File: src/rtl/updown_count_sched_pkg.sv
// Shared types and constants for the up/down counter scheduler.
//   state_t      : scheduler FSM states
//   DIR_UP/DOWN  : command direction encoding
//   req_idx_t    : requester index (two requesters)
//   req_onehot() : requester index to per-requester bit vector
package updown_sched_pkg;

    localparam int unsigned NUM_REQ = 2;
    localparam int unsigned REQ_W   = 1;

    localparam logic DIR_UP   = 1'b1;
    localparam logic DIR_DOWN = 1'b0;

    typedef enum logic [1:0] {
        IDLE = 2'd0,
        RUN  = 2'd1,
        DONE = 2'd2
    } state_t;

    typedef logic [REQ_W-1:0] req_idx_t;

    // Index to one-hot requester mask.
    function automatic logic [NUM_REQ-1:0] req_onehot(input req_idx_t idx);
        logic [NUM_REQ-1:0] v;
        v      = '0;
        v[idx] = 1'b1;
        return v;
    endfunction

endpackage

File: src/rtl/updown_count_sched_if.sv
// Requester-side command handshake bundle for the scheduler.
//   req_valid  : per-requester command valid (bit i = requester i)
//   req_ready  : per-requester accept, at most one bit high
//   req_dir    : per-requester direction, 1 = up, 0 = down
//   req_steps0 : step count of requester 0
//   req_steps1 : step count of requester 1
//   done       : one-cycle completion pulse to the owning requester
interface updown_count_sched_if #(
    parameter int unsigned SW = 8
);
    import updown_sched_pkg::*;

    logic [NUM_REQ-1:0] req_valid;
    logic [NUM_REQ-1:0] req_ready;
    logic [NUM_REQ-1:0] req_dir;
    logic [SW-1:0]      req_steps0;
    logic [SW-1:0]      req_steps1;
    logic [NUM_REQ-1:0] done;

    modport master (
        output req_valid, req_dir, req_steps0, req_steps1,
        input  req_ready, done
    );

    modport slave (
        input  req_valid, req_dir, req_steps0, req_steps1,
        output req_ready, done
    );

endinterface

File: src/rtl/updown_count_core.sv
// Modulo (MAX+1) up/down counter, one step per enabled cycle.
//   clk, reset : clock, synchronous active-low reset
//   en         : take one step this cycle
//   dir        : 1 = up, 0 = down
//   count      : counter value, 0..MAX
//   wrap       : one-cycle pulse alongside a MAX->0 or 0->MAX step
module updown_count_core
    import updown_sched_pkg::*;
#(
    parameter int unsigned N   = 8,
    parameter int unsigned MAX = 255
) (
    input  logic         clk,
    input  logic         reset,
    input  logic         en,
    input  logic         dir,
    output logic [N-1:0] count,
    output logic         wrap
);

    localparam logic [N-1:0] MAX_V = N'(MAX);

    // Counter register with wrap at both ends of the range.
    always_ff @(posedge clk) begin
        if (!reset) begin
            count <= '0;
            wrap  <= 1'b0;
        end else begin
            wrap <= 1'b0;
            if (en) begin
                if (dir == DIR_UP) begin
                    if (count == MAX_V) begin
                        count <= '0;
                        wrap  <= 1'b1;
                    end else begin
                        count <= count + N'(1);
                    end
                end else begin
                    if (count == '0) begin
                        count <= MAX_V;
                        wrap  <= 1'b1;
                    end else begin
                        count <= count - N'(1);
                    end
                end
            end
        end
    end

endmodule

File: src/rtl/updown_count_sched.sv
// Two-requester round-robin scheduler owning one shared up/down counter.
//   clk, reset : clock, synchronous active-low reset
//   bus        : command handshake (valid/ready/dir/steps) and done pulses
//   busy       : high while a command is running or completing
//   owner      : current or last granted requester
//   count      : shared counter value
//   wrap       : one-cycle pulse on a counter wrap
module updown_count_sched
    import updown_sched_pkg::*;
#(
    parameter int unsigned N   = 8,
    parameter int unsigned MAX = 255,
    parameter int unsigned SW  = 8
) (
    input  logic                 clk,
    input  logic                 reset,
    updown_count_sched_if.slave  bus,
    output logic                 busy,
    output req_idx_t             owner,
    output logic [N-1:0]         count,
    output logic                 wrap
);

    state_t             state_q, state_d;
    logic [SW-1:0]      rem_q, rem_d;
    logic               dir_q, dir_d;
    req_idx_t           owner_q, owner_d;
    req_idx_t           last_owner_q, last_owner_d;
    logic [NUM_REQ-1:0] done_q, done_d;
    logic               busy_q, busy_d;

    req_idx_t           grant_c;
    logic               grant_valid_c;
    logic [NUM_REQ-1:0] ready_c;
    logic               accept_c;
    logic [SW-1:0]      sel_steps_c;
    logic               sel_dir_c;
    logic               core_en_c;

    // Round-robin pick: a lone requester wins, a tie goes away from last_owner.
    always_comb begin
        grant_c       = '0;
        grant_valid_c = 1'b0;
        case (bus.req_valid)
            2'b01: begin
                grant_c       = REQ_W'(0);
                grant_valid_c = 1'b1;
            end
            2'b10: begin
                grant_c       = REQ_W'(1);
                grant_valid_c = 1'b1;
            end
            2'b11: begin
                grant_c       = ~last_owner_q;
                grant_valid_c = 1'b1;
            end
            default: begin
                grant_c       = '0;
                grant_valid_c = 1'b0;
            end
        endcase
    end

    // Ready only in IDLE and never while reset is held.
    assign ready_c       = (reset && state_q == IDLE && grant_valid_c) ? req_onehot(grant_c) : '0;
    assign accept_c      = |(bus.req_valid & ready_c);
    assign sel_steps_c   = (grant_c == REQ_W'(1)) ? bus.req_steps1 : bus.req_steps0;
    assign sel_dir_c     = bus.req_dir[grant_c];
    assign core_en_c     = (state_q == RUN);

    // Next-state and register-input logic.
    always_comb begin
        state_d      = state_q;
        rem_d        = rem_q;
        dir_d        = dir_q;
        owner_d      = owner_q;
        last_owner_d = last_owner_q;
        case (state_q)
            IDLE: begin
                if (accept_c) begin
                    dir_d   = sel_dir_c;
                    rem_d   = sel_steps_c;
                    owner_d = grant_c;
                    state_d = (sel_steps_c == '0) ? DONE : RUN;
                end
            end
            RUN: begin
                rem_d = rem_q - SW'(1);
                if (rem_q == SW'(1)) begin
                    state_d = DONE;
                end
            end
            DONE: begin
                last_owner_d = owner_q;
                state_d      = IDLE;
            end
            default: begin
                state_d = IDLE;
            end
        endcase
        // done is registered so it is high exactly for the cycle spent in DONE.
        done_d = (state_d == DONE) ? req_onehot(owner_d) : '0;
        busy_d = (state_d != IDLE);
    end

    // State and control registers.
    always_ff @(posedge clk) begin
        if (!reset) begin
            state_q      <= IDLE;
            rem_q        <= '0;
            dir_q        <= DIR_DOWN;
            owner_q      <= '0;
            last_owner_q <= REQ_W'(1);
            done_q       <= '0;
            busy_q       <= 1'b0;
        end else begin
            state_q      <= state_d;
            rem_q        <= rem_d;
            dir_q        <= dir_d;
            owner_q      <= owner_d;
            last_owner_q <= last_owner_d;
            done_q       <= done_d;
            busy_q       <= busy_d;
        end
    end

    assign bus.req_ready = ready_c;
    assign bus.done      = done_q;
    assign busy          = busy_q;
    assign owner         = owner_q;

    updown_count_core #(
        .N   (N),
        .MAX (MAX)
    ) u_core (
        .clk   (clk),
        .reset (reset),
        .en    (core_en_c),
        .dir   (dir_q),
        .count (count),
        .wrap  (wrap)
    );

endmodule

File: src/flat_wrapper.sv
// flat-port wrapper written by rule: the top's interface ports become plain ports
module updown_count_sched_flat import updown_sched_pkg::*;
#(
    parameter int unsigned N   = 8,
    parameter int unsigned MAX = 255,
    parameter int unsigned SW  = 8
)
  (clk, reset, busy, owner, count, wrap, bus_req_valid, bus_req_dir, bus_req_steps0, bus_req_steps1, bus_req_ready, bus_done);
  updown_count_sched_if #(.SW(SW)) bus_i ();
  input  logic clk;
  input  logic reset;
  output logic busy;
  output req_idx_t owner;
  output logic [N-1:0] count;
  output logic wrap;
  input wire logic [$bits(bus_i.req_valid)-1:0] bus_req_valid;
  input wire logic [$bits(bus_i.req_dir)-1:0] bus_req_dir;
  input wire logic [$bits(bus_i.req_steps0)-1:0] bus_req_steps0;
  input wire logic [$bits(bus_i.req_steps1)-1:0] bus_req_steps1;
  output wire logic [$bits(bus_i.req_ready)-1:0] bus_req_ready;
  output wire logic [$bits(bus_i.done)-1:0] bus_done;
  assign bus_i.req_valid = bus_req_valid;
  assign bus_i.req_dir = bus_req_dir;
  assign bus_i.req_steps0 = bus_req_steps0;
  assign bus_i.req_steps1 = bus_req_steps1;
  assign bus_req_ready = bus_i.req_ready;
  assign bus_done = bus_i.done;
  updown_count_sched #(.N(N), .MAX(MAX), .SW(SW)) u_core (.clk(clk), .reset(reset), .bus(bus_i), .busy(busy), .owner(owner), .count(count), .wrap(wrap));
endmodule
File: config.mk
export PLATFORM = asap7
export DESIGN_NAME = updown_count_sched_flat
export DESIGN_NICKNAME = d
export VERILOG_FILES = /design/src/rtl/updown_count_sched_pkg.sv /design/src/rtl/updown_count_sched_if.sv /design/src/rtl/updown_count_core.sv /design/src/rtl/updown_count_sched.sv /design/src/flat_wrapper.sv
export SDC_FILE = /design/constraint.sdc
export NUM_CORES = 1
export LEC_CHECK = 0
export ABC_AREA = 1
export BUFFER_PORTS_ARGS = -buffer_cell BUFx2_ASAP7_75t_R
export CAP_MARGIN = 20
export CORE_MARGIN = 1
export CORE_UTILIZATION = 60
export CORNER = BC
export CTS_CLUSTER_DIAMETER = 40
export DETAILED_ROUTE_END_ITERATION = 8
export MAX_ROUTING_LAYER = M5
export PLACE_DENSITY = 0.86
export SLEW_MARGIN = 20
export SYNTH_ARGS = -nofsm -noshare
export SYNTH_HDL_FRONTEND = slang
export SYNTH_SLANG_ARGS = --single-unit
File: constraint.sdc
# times in ps, capacitances in fF
create_clock -name clk -period 327 [get_ports clk]
set_input_delay 32.7 -clock clk [delete_from_list [all_inputs] [get_ports clk]]
set_output_delay 32.7 -clock clk [all_outputs]
set_load 10 [all_outputs]
## Yosys cells after proc, flatten, opt, wreduce, memory -nomap -nowiden

Cells that the tools add are included.

| cells by class | value |
|---|---|
| bitwise gates (word level) | 2 |
| order comparisons | 4 |
| shift operators | 0 |
| reduce and logical (&&, ||, !) cells | 15 |
| div/mod/pow operators | 0 |
| muxes and demuxes | 24 |
| $mul | 0 |
| equal/unequal tests | 9 |
| add/sub/neg operators | 3 |

Operators with widths:

| operator | number |
|---|---|
| two-way mux 8 bit | 5 |
| logical NOT 8 bit | 2 |
| case mux 8 bit (2 select lines) | 1 |
| subtractor 8 x 1 -> 8 bit, second input constant | 2 |
| two-way mux 1 bit | 10 |
| adder 8 x 1 -> 8 bit, second input constant | 1 |
| equality test 2 bit, second input constant | 4 |
| equality test 8 x 1 -> 1 bit, second input constant | 1 |
| equality test 8 bit, second input constant | 1 |
| two-way mux 2 bit | 4 |
| AND reduction 2 bit | 4 |
| equality test 2 x 1 -> 1 bit, second input constant | 2 |
| logical AND 1 bit | 4 |
| < comparator 1 x 2 -> 1 bit, second input constant | 2 |
| case mux 2 bit (2 select lines) | 1 |
| nonzero test 2 bit | 2 |
| OR reduction 3 bit | 1 |
| AND 2 bit | 1 |
| demux 1 bit (select 1 bit) | 2 |
| greater-or-equal comparator 1 bit, second input constant | 2 |
| logical NOT 2 bit | 1 |
| inequality test 2 x 1 -> 1 bit, second input constant | 1 |
| case mux 1 bit (2 select lines) | 1 |
| OR reduction 2 bit | 1 |
| NOT 1 bit | 1 |

| storage, ports and cells | value |
|---|---|
| word-level logic and storage cells | 66 |
| RAM bits | 0 |
| latch bits | 0 |
| register bits after elaboration | 25 |
| bits in read-only memories | 0 |
| input port bits | 22 |
| memories | 0 |
| output and inout port bits | 15 |

## Logic depth before layout (Yosys ltp)

Gate-level depths: netlist (run 1).

| depth | value |
|---|---|
| word-level depth | 15 |
| depth in mapped cells | 11 |
| depth with buffers taken out | 10 |

## Modules after synthesis

Synthesis (run 1) repeated with hierarchy kept, for this count alone.

| unflattened totals | value |
|---|---|
| cell total of the unflattened synthesis | 244 |
| area, all modules | 27.308 µm² |

By module, submodules not included:

| module | sequential area each (µm²) | area each (µm²) | cells each | instances |
|---|---|---|---|---|
| updown_count_sched | 4.666 | 16.621 | 151 | 1 |
| updown_count_core | 2.624 | 10.687 | 93 | 1 |

## Worst setup path before layout (run 1)

No wires, ideal clock.

| timing | value |
|---|---|
| kind | register to register |
| from | reg u_core.u_core.count[3] |
| to | reg u_core.u_core.count[7] |
| slack | 116.1 ps |
| library setup time | 15.2 ps |
| clock period less this slack | 210.9 ps |
| arrival time | 195.7 ps |
| cell stages (with the launch flop) | 8 |
| data required time | 311.8 ps |
| path buffers | 0 |
| cells stage by stage | DFFHQNx1 -> INVx1 -> NAND3x1 -> NOR3x1 -> NAND3x1 -> AOI21x1 -> AND2x2 -> NOR2x1 |

| between the ends | value |
|---|---|
| word-level cells in the longest chain between the ends | 3 |
| elaborated cells between the ends (all ways) | 7 |
| those cells by class | add/sub: 2; eq/ne: 1; mux: 3; reduce/logical: 1 |

Ends and longest elaborated chain:

| item | RTL line | text |
|---|---|---|
| from (decl) | updown_count_core.sv:17 | `output logic [N-1:0] count,` |
| from (signal assigned) | updown_count_core.sv:36 | `count <= count + N'(1);` |
| from (signal assigned) | updown_count_core.sv:43 | `count <= count - N'(1);` |
| subtractor 8 x 1 -> 8 bit (tied with other cells) | updown_count_core.sv:43 |  |
| two-way mux 8 bit, on equally long branches | updown_count_core.sv:39, updown_count_core.sv:32 |  |
| two-way mux 8 bit * | updown_count_core.sv:31 | `if (dir == DIR_UP) begin` |

Every way passes the cells marked *; elsewhere a longest branch is shown, timed or not.
A chain may end at the register's enable or synchronous reset.

## Worst setup path in the final report (run 1)

| timing | value |
|---|---|
| from | reg u_core.last_owner_q |
| to | out bus_req_ready[0] |

| between the ends | value |
|---|---|
| word-level cells in the longest chain between the ends | 7 |
| elaborated cells between the ends (all ways) | 8 |
| those cells by class | order compare: 2; mux: 4; bitwise: 1; reduce/logical: 1 |

Ends and longest elaborated chain:

| item | RTL line | text |
|---|---|---|
| from (decl) | updown_count_sched.sv:28 | `req_idx_t last_owner_q, last_owner_d;` |
| from (signal assigned) | updown_count_sched.sv:121 | `last_owner_q <= last_owner_d;` |
| NOT 1 bit * | updown_count_sched.sv:54 | `grant_c = ~last_owner_q;` |
| case mux 1 bit (2 select lines) * | updown_count_sched.sv:44 | `case (bus.req_valid)` |
| < comparator 1 x 2 -> 1 bit (not written as such) or greater-or-equal comparator 1 bit (tied branches) | updown_count_sched_pkg.sv:26 | `v[idx] = 1'b1;` |
| logical AND 1 bit (not written as such) | updown_count_sched_pkg.sv:26 |  |
| two-way mux 1 bit (not written as such) | updown_count_sched_pkg.sv:26 |  |
| demux 1 bit (select 1 bit) * | updown_count_sched_pkg.sv:26 |  |
| two-way mux 2 bit * | updown_count_sched.sv:65 | `assign ready_c = (reset && state_q == IDLE && grant_valid_c) ? req_onehot(grant_c) : '0;` |
| to (decl) | flat_wrapper.sv:20 | `output wire logic [$bits(bus_i.req_ready)-1:0] bus_req_ready;` |

Marks and branches as above.

==> reports/results.ini, run 1 <==
[min_path]
min_to=u_core.dir_q$_SDFFE_PN0P_
hold_class=input pin to flop
worstHoldStart=bus_req_dir[0]
holdPathStages=3

[clock_tree]
hold_buffers=0
cts_buffers=3
clk_latency_ps=36
tritoncts=built
clk_pin_slew_ps=29
clockRootBuffer=BUFx2
clockBufferDepth=2
clock_sinks=25
cts.repair.resized=0
postCtsSetupRepairBufs=0
htree_levels=1

[global_route]
grt_pass1_vias=1723
grt_max_degree=19
globalRouteTotalUtil_pct=9.53
grt.overflow.total=0
grt_pass1_wl_um=721

[routing]
wl_m4_um=23
wl_m3_um=200
wl_m2_um=174
avgViaCountPerCell=6.02
drt_pass1_iterations=4
drc_errors=0
wl_um=409
drt_first_iter_violations=49
ant_nets=0
vias=1849
wire_per_inst_um=1.33

[sta]
rsz0062_at_grt=no
relSlewSlack_pct=63.4
tns_ps=0
fin_crit_ps=225
tightestPinTransition_ps=117
finalCritPeriodShare_pct=68.9
setup_violations=0
whs_ps=20.7
final_max_slew_viol_count=0
fmax_ghz=4.44
finalHoldViolations=0
skew_ps=3.23

[final_layout]
diodes=0
syn2layout_area_growth_pct=14.1
layout-drive-gt1-share_pct=33.6
final_common_cell=NAND2x1
fillers=252
final_util_pct=70.7
fin_nets=282
final_cell_mix=41 x NAND2x1, 40 x BUFx2, 26 x INVx1
multi_input_area_um2=16.8
postLayoutCellArea_um2=29.9
regArea_um2=7.29

[logic_synthesis]
yosysUniqueCellTypes=28
synthCells=226
netlist_area_um2=26.2
synth_area_per_cell_um2=0.116
yosysWarnings=1
synth_nets=248
ys_seq_elements=25
synth_seq_area_share_pct=27.8

[pwr]
irDropWorstVdd_mv=2.50
pwr-share-seq_pct=42.2
power.density_nw_per_um2=11700
leakage_nw=18.0
power_mw=0.349
pwr-share-comb_pct=43.3
power.switching_mw=0.140
swShare_pct=40.2
clkPwrFrac_pct=14.6
power.internal_mw=0.209

[place]
dp_hpwl_um=345
placement.io_buffers=36
place_congestion=0.530
place_area_um2=29.6

[floorplanning]
die_h_um=8.61
die_w_um=8.61
die-area_um2=74.1
rows=24
start_util_pct=61.9
ios=37
core_um2=42.3

[setup_path]
critPathKind=flop to output pin
reg2reg_slack_ps=120
rr_startpoint=u_core.last_owner_q$_SDFFE_PN1P_
cp-start-kind=flop
cp_max_fo=14
worstPathArrival_ps=193
reg2regPathDepth=9
r2r-end=u_core.state_q[0]$_SDFF_PN0_
cp_data_required_time_ps=294
endpoint_kind=output pin

[job]
maxCapViolations=0

[status]
status=finished clean

## sequential cells by signal, summed over array words and instances (netlist names)
signal and count:
u_core.owner 1, u_core.rem_q 8, u_core.busy 1, u_core.state_q 2, u_core.dir_q 1, u_core.u_core.count 8
u_core.bus.done 2, u_core.u_core.wrap 1, u_core.last_owner_q 1
## cell type report
class / count / share of cell area (%)
multi-input cells: 163 / 56.2
flip-flops and latches: 25 / 24.4
repair buffers: 36 / 8.77
inverters: 31 / 5.02
well taps: 48 / 4.68
clock buffers: 4 / 0.975
## Yosys cell counts (all sizes together)
| master | number | share of area (%) |
|---|---|---|
| BUF | 7 | 2.4 |
| OR3 | 2 | 0.67 |
| XOR2 | 2 | 1.2 |
| AOI21 | 21 | 9.3 |
| OAI21 | 8 | 3.6 |
| OA21 | 15 | 5.8 |
| AND2 | 10 | 3.3 |
| XNOR2 | 1 | 0.61 |
| AND3 | 9 | 3.0 |
| NAND2 | 48 | 18 |
| AOI211 | 1 | 0.67 |
| AO22 | 1 | 0.50 |
| NOR3 | 3 | 1.8 |
| OA211 | 3 | 1.3 |
| DFFHQN | 25 | 28 |
| NAND3 | 4 | 2.4 |
| INV | 31 | 5.7 |
| NOR2 | 19 | 6.8 |
| AND4 | 1 | 0.39 |
| AO21 | 13 | 4.3 |
| OR2 | 2 | 0.67 |
## routing by layer
layer / global-route usage [%] / share of wire, % / vias up
M7: - / 0 / -
M5: 2.59 / 2.9 / 0
M2: 16.9 / 43 / 969
M1: - / - / 792
M6: - / 0 / 0
M3: 14.2 / 49 / 73
M4: 1.87 / 5.6 / 15
## how the worst max path moves through the flow
stage	from	end	slack [ps]
after floorplan	u_core.u_core.count[3]$_SDFFE_PN0P_	u_core.u_core.count[7]$_SDFFE_PN0P_	116
after global placement	reset	u_core.rem_q[6]$_SDFFE_PN0P_	101
after detailed placement	reset	u_core.rem_q[6]$_SDFFE_PN0P_	98
after CTS	u_core.last_owner_q$_SDFFE_PN1P_	bus_req_ready[0]	99
after global routing	u_core.last_owner_q$_SDFFE_PN1P_	bus_req_ready[0]	94
final	u_core.last_owner_q$_SDFFE_PN1P_	bus_req_ready[0]	102
## through the flow
| step | setup WS [ps] | instances |
|---|---|---|
| 6_report | 102 | 307 |
| 5_1_grt | 93.6 | 307 |
| 4_1_cts | 98.9 | 307 |
| 3_5_place_dp | 97.9 | 303 |
| 3_3_place_gp | 101 | 303 |
| 2_1_floorplan | 116 | 226 |
## logic make-up after synthesis
family                 Yosys count  synth area share [%]
AND/OR/NAND/NOR                 98                  36.7
AO/OA/AOI/OAI                   62                  25.6
buffers and inverters           38                  8.12
flip-flops                      25                  27.8
XOR/XNOR                         3                  1.83
## power groups by stage
| stage | Clock, mW | Sequential (mW) | Combinational [mW] |
|---|---|---|---|
| 2_1_floorplan | 0 | 0.148 | 0.134 |
| 4_1_cts | 0.0511 | 0.147 | 0.152 |
| 6_report | 0.0508 | 0.147 | 0.151 |
| 5_1_grt | 0.0532 | 0.148 | 0.157 |
| 3_3_place_gp | 0 | 0.152 | 0.150 |
| 3_5_place_dp | 0 | 0.152 | 0.151 |
## critical path, cell delays in order (launching register included)
cell and delay [ps]:
DFFHQNx1 44, OAI21x1 57, AND2x2 28, BUFx2 26
Note: power is estimated with default switching activity, not from simulation.
==> run 2, diff against run 1 <==
Settings changed: CORE_UTILIZATION 60 to 51, PLACE_DENSITY 0.86 to 0.78.
Clock period 327 ps to 200 ps, I/O delays scaled along.
==> run 2 against run 1 <==
Flip-flop and latch count is the same. Die area grew 13%. Register-to-register slack lost 99 ps. Total power grew 68%. Clock-buffer cell count is the same. Critical path depth grew 1. Setup slack lost 95 ps. First-iteration DRC count shrank 49%. Routed wire length grew 3.4%. Combinational power grew 75%. Clock power grew 67%. Critical endpoint unchanged. Highest routed layer unchanged.
==> reports/results.ini, run 2 (synthesized netlist as in run 1, its figures left out) <==
[status]
status=finished clean

[sta]
setup_violations=0  ; unchanged
tns_ps=0  ; unchanged
relSlewSlack_pct=77.5  ; +14 points
finalHoldViolations=0  ; unchanged
skew_ps=3.22  ; -0.0142 ps
fmax_ghz=5.17
fin_crit_ps=193
final_max_slew_viol_count=0  ; unchanged
finalCritPeriodShare_pct=96.6
rsz0062_at_grt=no
tightestPinTransition_ps=72.1  ; -45.0 ps

[final_layout]
final_common_cell=NAND2x1
biggestRegsByFlops=u_core.rem_q x8, u_core.u_core.count x8
final_cell_mix=41 x NAND2x1, 39 x BUFx2, 25 x INVx1
fin_nets=294  ; +4.3%
diodes=0  ; unchanged
layout-drive-gt1-share_pct=37.3  ; +3.7 points
stdcell_count=323  ; +5.2%
syn2layout_area_growth_pct=19.2

[clock_tree]
clock_sinks=25  ; unchanged
clockRootBuffer=BUFx2
clk_pin_slew_ps=32  ; +3 ps
cts_buffers=3  ; unchanged
htree_levels=1  ; unchanged
tritoncts=built
clk_latency_ps=37  ; about the same
clockBufferDepth=2  ; unchanged
hold_buffers=0  ; unchanged

[setup_path]
cp_max_fo=5  ; -9
worstPathArrival_ps=173  ; -19 ps
cp-start-kind=flop
rr_startpoint=u_core.u_core.count[2]$_SDFFE_PN0P_
cp_data_required_time_ps=180  ; -114 ps
cpPeakStageDelay_ps=56  ; about the same
endpoint_kind=output pin
critPathKind=flop to output pin
crit_slowest_cell=DFFHQNx2
path_buf_inv=1  ; unchanged
crit_chain=AND3x1, OA21x2, AND2x2, BUFx4f
critical_path.top_delay_family=flip-flops
setup.worst_path.start=u_core.state_q[0]$_SDFF_PN0_

[floorplanning]
ios=37  ; unchanged
die_w_um=9.17  ; +6.5%
start_util_pct=52.4  ; -9.5 points
die_h_um=9.17  ; +6.5%
die-area_um2=84.1  ; +13%
rows=26  ; +8.3%
core_um2=50.0  ; +18%

[routing]
ant_nets=0  ; unchanged
wl_um=423  ; +3.4%
drt_pass1_iterations=2  ; -2
drc_errors=0  ; unchanged
drt_first_iter_violations=25  ; -49%
vias=1880  ; +1.7%
wire_per_inst_um=1.31  ; -1.7%
avgViaCountPerCell=5.82  ; -3.4%

[global_route]
grt_pass1_vias=1900  ; +10%
grt.overflow.total=0  ; unchanged
grt_pass1_wl_um=765  ; +6.1%
grt_max_degree=19  ; unchanged
globalRouteTotalUtil_pct=8.74  ; -0.79 points

[place]
dp_hpwl_um=349  ; +1.1%
placedCellCount=317  ; +4.6%
placement.io_buffers=36  ; unchanged
place_congestion=0.543  ; +2.5%

[pwr]
power.density_nw_per_um2=18700  ; +60%
irDropWorstVdd_mv=4.10  ; +64%
swShare_pct=39.9  ; -0.23 points
power.switching_mw=0.233  ; +67%
clkPwrFrac_pct=14.5  ; about the same
leakage_nw=19.4  ; +8.0%
pwr-share-comb_pct=45.1  ; +1.8 points
power.internal_mw=0.351  ; +68%
pwr-share-seq_pct=40.4  ; -1.8 points

[min_path]
hold_class=input pin to flop
worstHoldStart=bus_req_dir[0]

[job]
maxCapViolations=0  ; unchanged

-- run 2: per-stage QoR --
| stage | power, mW | hold slack (ps) | util [%] | area, µm² | worst slack (ps) |
|---|---|---|---|---|---|
| after floorplan | 0.462 | 29.2 | - | 26.2 | 7.41 |
| after global placement | 0.504 | 35.9 | 61.3 | 30.7 | 13.6 |
| after detailed placement | 0.505 | 36.1 | 61.3 | 30.7 | 8.83 |
| after CTS | 0.587 | 6.05 | 62.3 | 31.2 | 2.70 |
| after global routing | 0.602 | 6.16 | 62.5 | 31.3 | 1.16 |
| final | 0.585 | 6.73 | 62.5 | 31.3 | 6.72 |
-- run 2: what timing repair did --
action                     in CTS  in global routing
pin swaps                       1                  0
setup endpoints to repair       2                  1
gates resized for setup         2                  1
gates cloned                    0                  0
setup buffers                   1                  1
-- run 2: final cells by class --
cell class / count / area, µm²
sequential: 25 / 7.30
fill: 292 / 18.8
multi-input combinational: 163 / 16.8
inverter: 31 / 1.52
tap: 52 / 1.52
timing repair buffer: 48 / 3.83
clock buffer: 4 / 0.292
-- run 2: power by group through the flow --
stage / Clock (mW) / Combinational (mW) / Sequential (mW)
after floorplan: 0 / 0.220 / 0.242
after global placement: 0 / 0.261 / 0.243
after detailed placement: 0 / 0.262 / 0.244
after CTS: 0.0857 / 0.264 / 0.237
after global routing: 0.0893 / 0.275 / 0.238
final: 0.0846 / 0.264 / 0.236
-- run 2: worst register-to-register path, delay by kind of cell (launching register included) --
kind,cells,stage delay [ps]
and+or+nand+nor,6,93
DFF,1,47
buffers and inverters,1,18
AOI/OAI and AO/OA,1,12
-- run 2: final timing paths --
| kind | endpoint | slack, ps | cells after the start |
|---|---|---|---|
| setup / recovery | bus_req_ready[0] | 7 | 4 |
| hold / removal | u_core.dir_q$_SDFFE_PN0P_ | 7 | 3 |
| setup reg to reg | u_core.u_core.count[7]$_SDFFE_PN0P_ | 21 | 8 |
| hold reg to reg | u_core.u_core.wrap$_SDFF_PN0_ | 37 | 1 |
-- run 2: per-layer routing --
layer	up-vias	global-route usage, %	wire [µm]
M5	0	2.20	11
M6	0	-	0
M4	13	0.766	26
M2	965	16.6	188
M3	86	13.0	196
M1	816	-	-
M7	-	-	0
==> run 3, diff against run 2 <==
==> constraint.sdc (replaced) <==
# times in ps, capacitances in fF
create_clock -name clk -period 200 [get_ports clk]
set_input_delay 10 -clock clk [delete_from_list [all_inputs] [get_ports clk]]
set_output_delay 10 -clock clk [all_outputs]
set_load 10 [all_outputs]
==> run 3 against run 2 <==
Critical path depth up 1. Sequential power hardly changed. Die area unchanged. Total power about the same. Flip-flop and latch count is the same. Hold slack worse by 3.4 ps. Routed wire length increased by 1.2%. First-iteration DRC count decreased by 4.0%.
==> reports/results.ini, run 3 (synthesized netlist as in run 1, its figures left out) <==
[status]
status=finished clean

[sta]
tns_ps=0  ; unchanged
fin_crit_ps=193  ; -0.614 ps
skew_ps=2.78  ; -0.444 ps
tightestPinTransition_ps=70.5  ; -1.63 ps
finalCritPeriodShare_pct=96.3  ; -0.31 points
rsz0062_at_grt=no
setup_violations=0  ; unchanged
fmax_ghz=5.19  ; +0.32%
finalHoldViolations=0  ; unchanged
relSlewSlack_pct=78.0  ; +0.51 points
final_max_slew_viol_count=0  ; unchanged

[final_layout]
regArea_um2=7.30  ; unchanged
fin_nets=295  ; +0.34%
layout-drive-gt1-share_pct=37.5  ; +0.23 points
diodes=0  ; unchanged
final_util_pct=62.5  ; about the same
multi_input_area_um2=16.8  ; unchanged
final_cell_mix=42 x BUFx2, 41 x NAND2x1, 25 x INVx1
biggestRegsByFlops=u_core.rem_q x8, u_core.u_core.count x8
fillers=311  ; +6.5%
stdcell_count=324  ; +0.31%
syn2layout_area_growth_pct=19.3  ; about the same
final_common_cell=BUFx2

[min_path]
hold_class=input pin to flop

[routing]
wl_um=428  ; +1.2%
drc_errors=0  ; unchanged
drt_first_iter_violations=24  ; -4.0%
avgViaCountPerCell=5.80  ; -0.31%
vias=1880  ; unchanged
drt_pass1_iterations=3  ; +1
ant_nets=0  ; unchanged
wire_per_inst_um=1.32  ; +0.87%

[floorplanning]
rows=26  ; unchanged
die-area_um2=84.1  ; unchanged
start_util_pct=52.4  ; unchanged
die_h_um=9.17  ; unchanged
die_w_um=9.17  ; unchanged
ios=37  ; unchanged
core_um2=50.0  ; unchanged

[global_route]
grt_max_degree=19  ; unchanged
grt.overflow.total=0  ; unchanged
grt_pass1_vias=1788  ; -5.9%
globalRouteTotalUtil_pct=8.48  ; -0.26 points
grt_pass1_wl_um=738  ; -3.5%

[clock_tree]
cts_buffers=3  ; unchanged
htree_levels=1  ; unchanged
clockBufferDepth=2  ; unchanged
clk_latency_ps=37  ; about the same
clock_sinks=25  ; unchanged
clockRootBuffer=BUFx2
clk_pin_slew_ps=31  ; about the same
tritoncts=built

[setup_path]
cp-start-kind=flop
critPathKind=flop to output pin
cp_data_required_time_ps=190  ; +10 ps
worstPathArrival_ps=183  ; +9 ps
endpoint_kind=output pin
critical_path.top_delay_family=flip-flops
crit_slowest_cell=DFFHQNx1
crit_chain=BUFx3, AND3x1, OA21x2, AND2x2, BUFx2
cpPeakStageDelay_ps=44  ; -12 ps
path_buf_inv=2  ; +1
cp_max_fo=4  ; -1

[place]
placement.io_buffers=36  ; unchanged
dp_hpwl_um=354  ; +1.6%
placedCellCount=317  ; unchanged
place_congestion=0.546  ; +0.57%

[pwr]
power.internal_mw=0.351  ; about the same
irDropWorstVdd_mv=3.95  ; -3.6%
power.switching_mw=0.233  ; about the same
leakage_nw=19.3  ; -0.53%
pwr-share-comb_pct=45.1  ; about the same
pwr-share-seq_pct=40.4  ; about the same
power.density_nw_per_um2=18700  ; about the same
clkPwrFrac_pct=14.5  ; about the same
swShare_pct=39.9  ; about the same
power_mw=0.585  ; about the same

[job]
maxCapViolations=0  ; unchanged

run 3: changes by cell type in the layout (fill, tap and decap cells not counted), sizes merged:
cell / previous run / this run
BUF: 52 / 53
run 3: tightest hold or removal path: stages:
cell     delay [ps]
BUFx2            11
NAND2x1           8
NAND2x1           8
AOI21x1          10
AOI21x1           7
run 3: timing repair:
item | CTS | global route
setup endpoints to repair | 0 | 2
resized for setup | 0 | 1
setup buffers | 0 | 1
endpoints found under the hold margin | 1 | 0
hold buffers | 2 | 0
run 3: stage by stage:
| stage | area (µm²) | hold slack [ps] | worst slack [ps] |
|---|---|---|---|
| global route | 31.3 | 4.65 | 0.591 |
| floorplan | 26.2 | 19.2 | 7.41 |
| detailed placement | 30.7 | 36.0 | 8.36 |
| global placement | 30.7 | 35.9 | 13.5 |
| finish | 31.3 | 3.35 | 7.34 |
| CTS | 31.1 | 3.02 | 5.23 |
run 3: area by class of cell:
class | count | share of cell area (%)
sequential | 25 | 23.3
tap | 52 | 4.85
inverter | 31 | 4.85
clock buffer | 4 | 0.932
multi-input combinational | 163 | 53.7
timing repair buffer | 49 | 12.3
run 3: final timing paths:
check                           slack [ps]                                 from                             endpoint  depth (start not counted)
worst max-delay path                     7         u_core.state_q[1]$_SDFF_PN0_                     bus_req_ready[0]                          5
worst min-delay path                     3                    bus_req_steps1[3]         u_core.rem_q[3]$_SDFFE_PN0P_                          5
worst max register to register          19  u_core.u_core.count[2]$_SDFFE_PN0P_  u_core.u_core.count[7]$_SDFFE_PN0P_                          8
worst min register to register          37  u_core.u_core.count[7]$_SDFFE_PN0P_        u_core.u_core.wrap$_SDFF_PN0_                          1
run 3: routing by layer:
layer	up-vias	GRT usage, %	wire [µm]
M5	0	2.35	13
M6	0	-	0
M4	14	0.910	25
M2	973	15.7	188
M7	-	-	0
M1	818	-	-
M3	75	12.7	201
run 3: power by group through the flow:
stage | Clock (mW) | Sequential [mW] | Combinational, mW
global route | 0.0892 | 0.238 | 0.275
global placement | 0 | 0.243 | 0.261
CTS | 0.0861 | 0.236 | 0.264
detailed placement | 0 | 0.243 | 0.262
finish | 0.0845 | 0.236 | 0.264
floorplan | 0 | 0.242 | 0.220
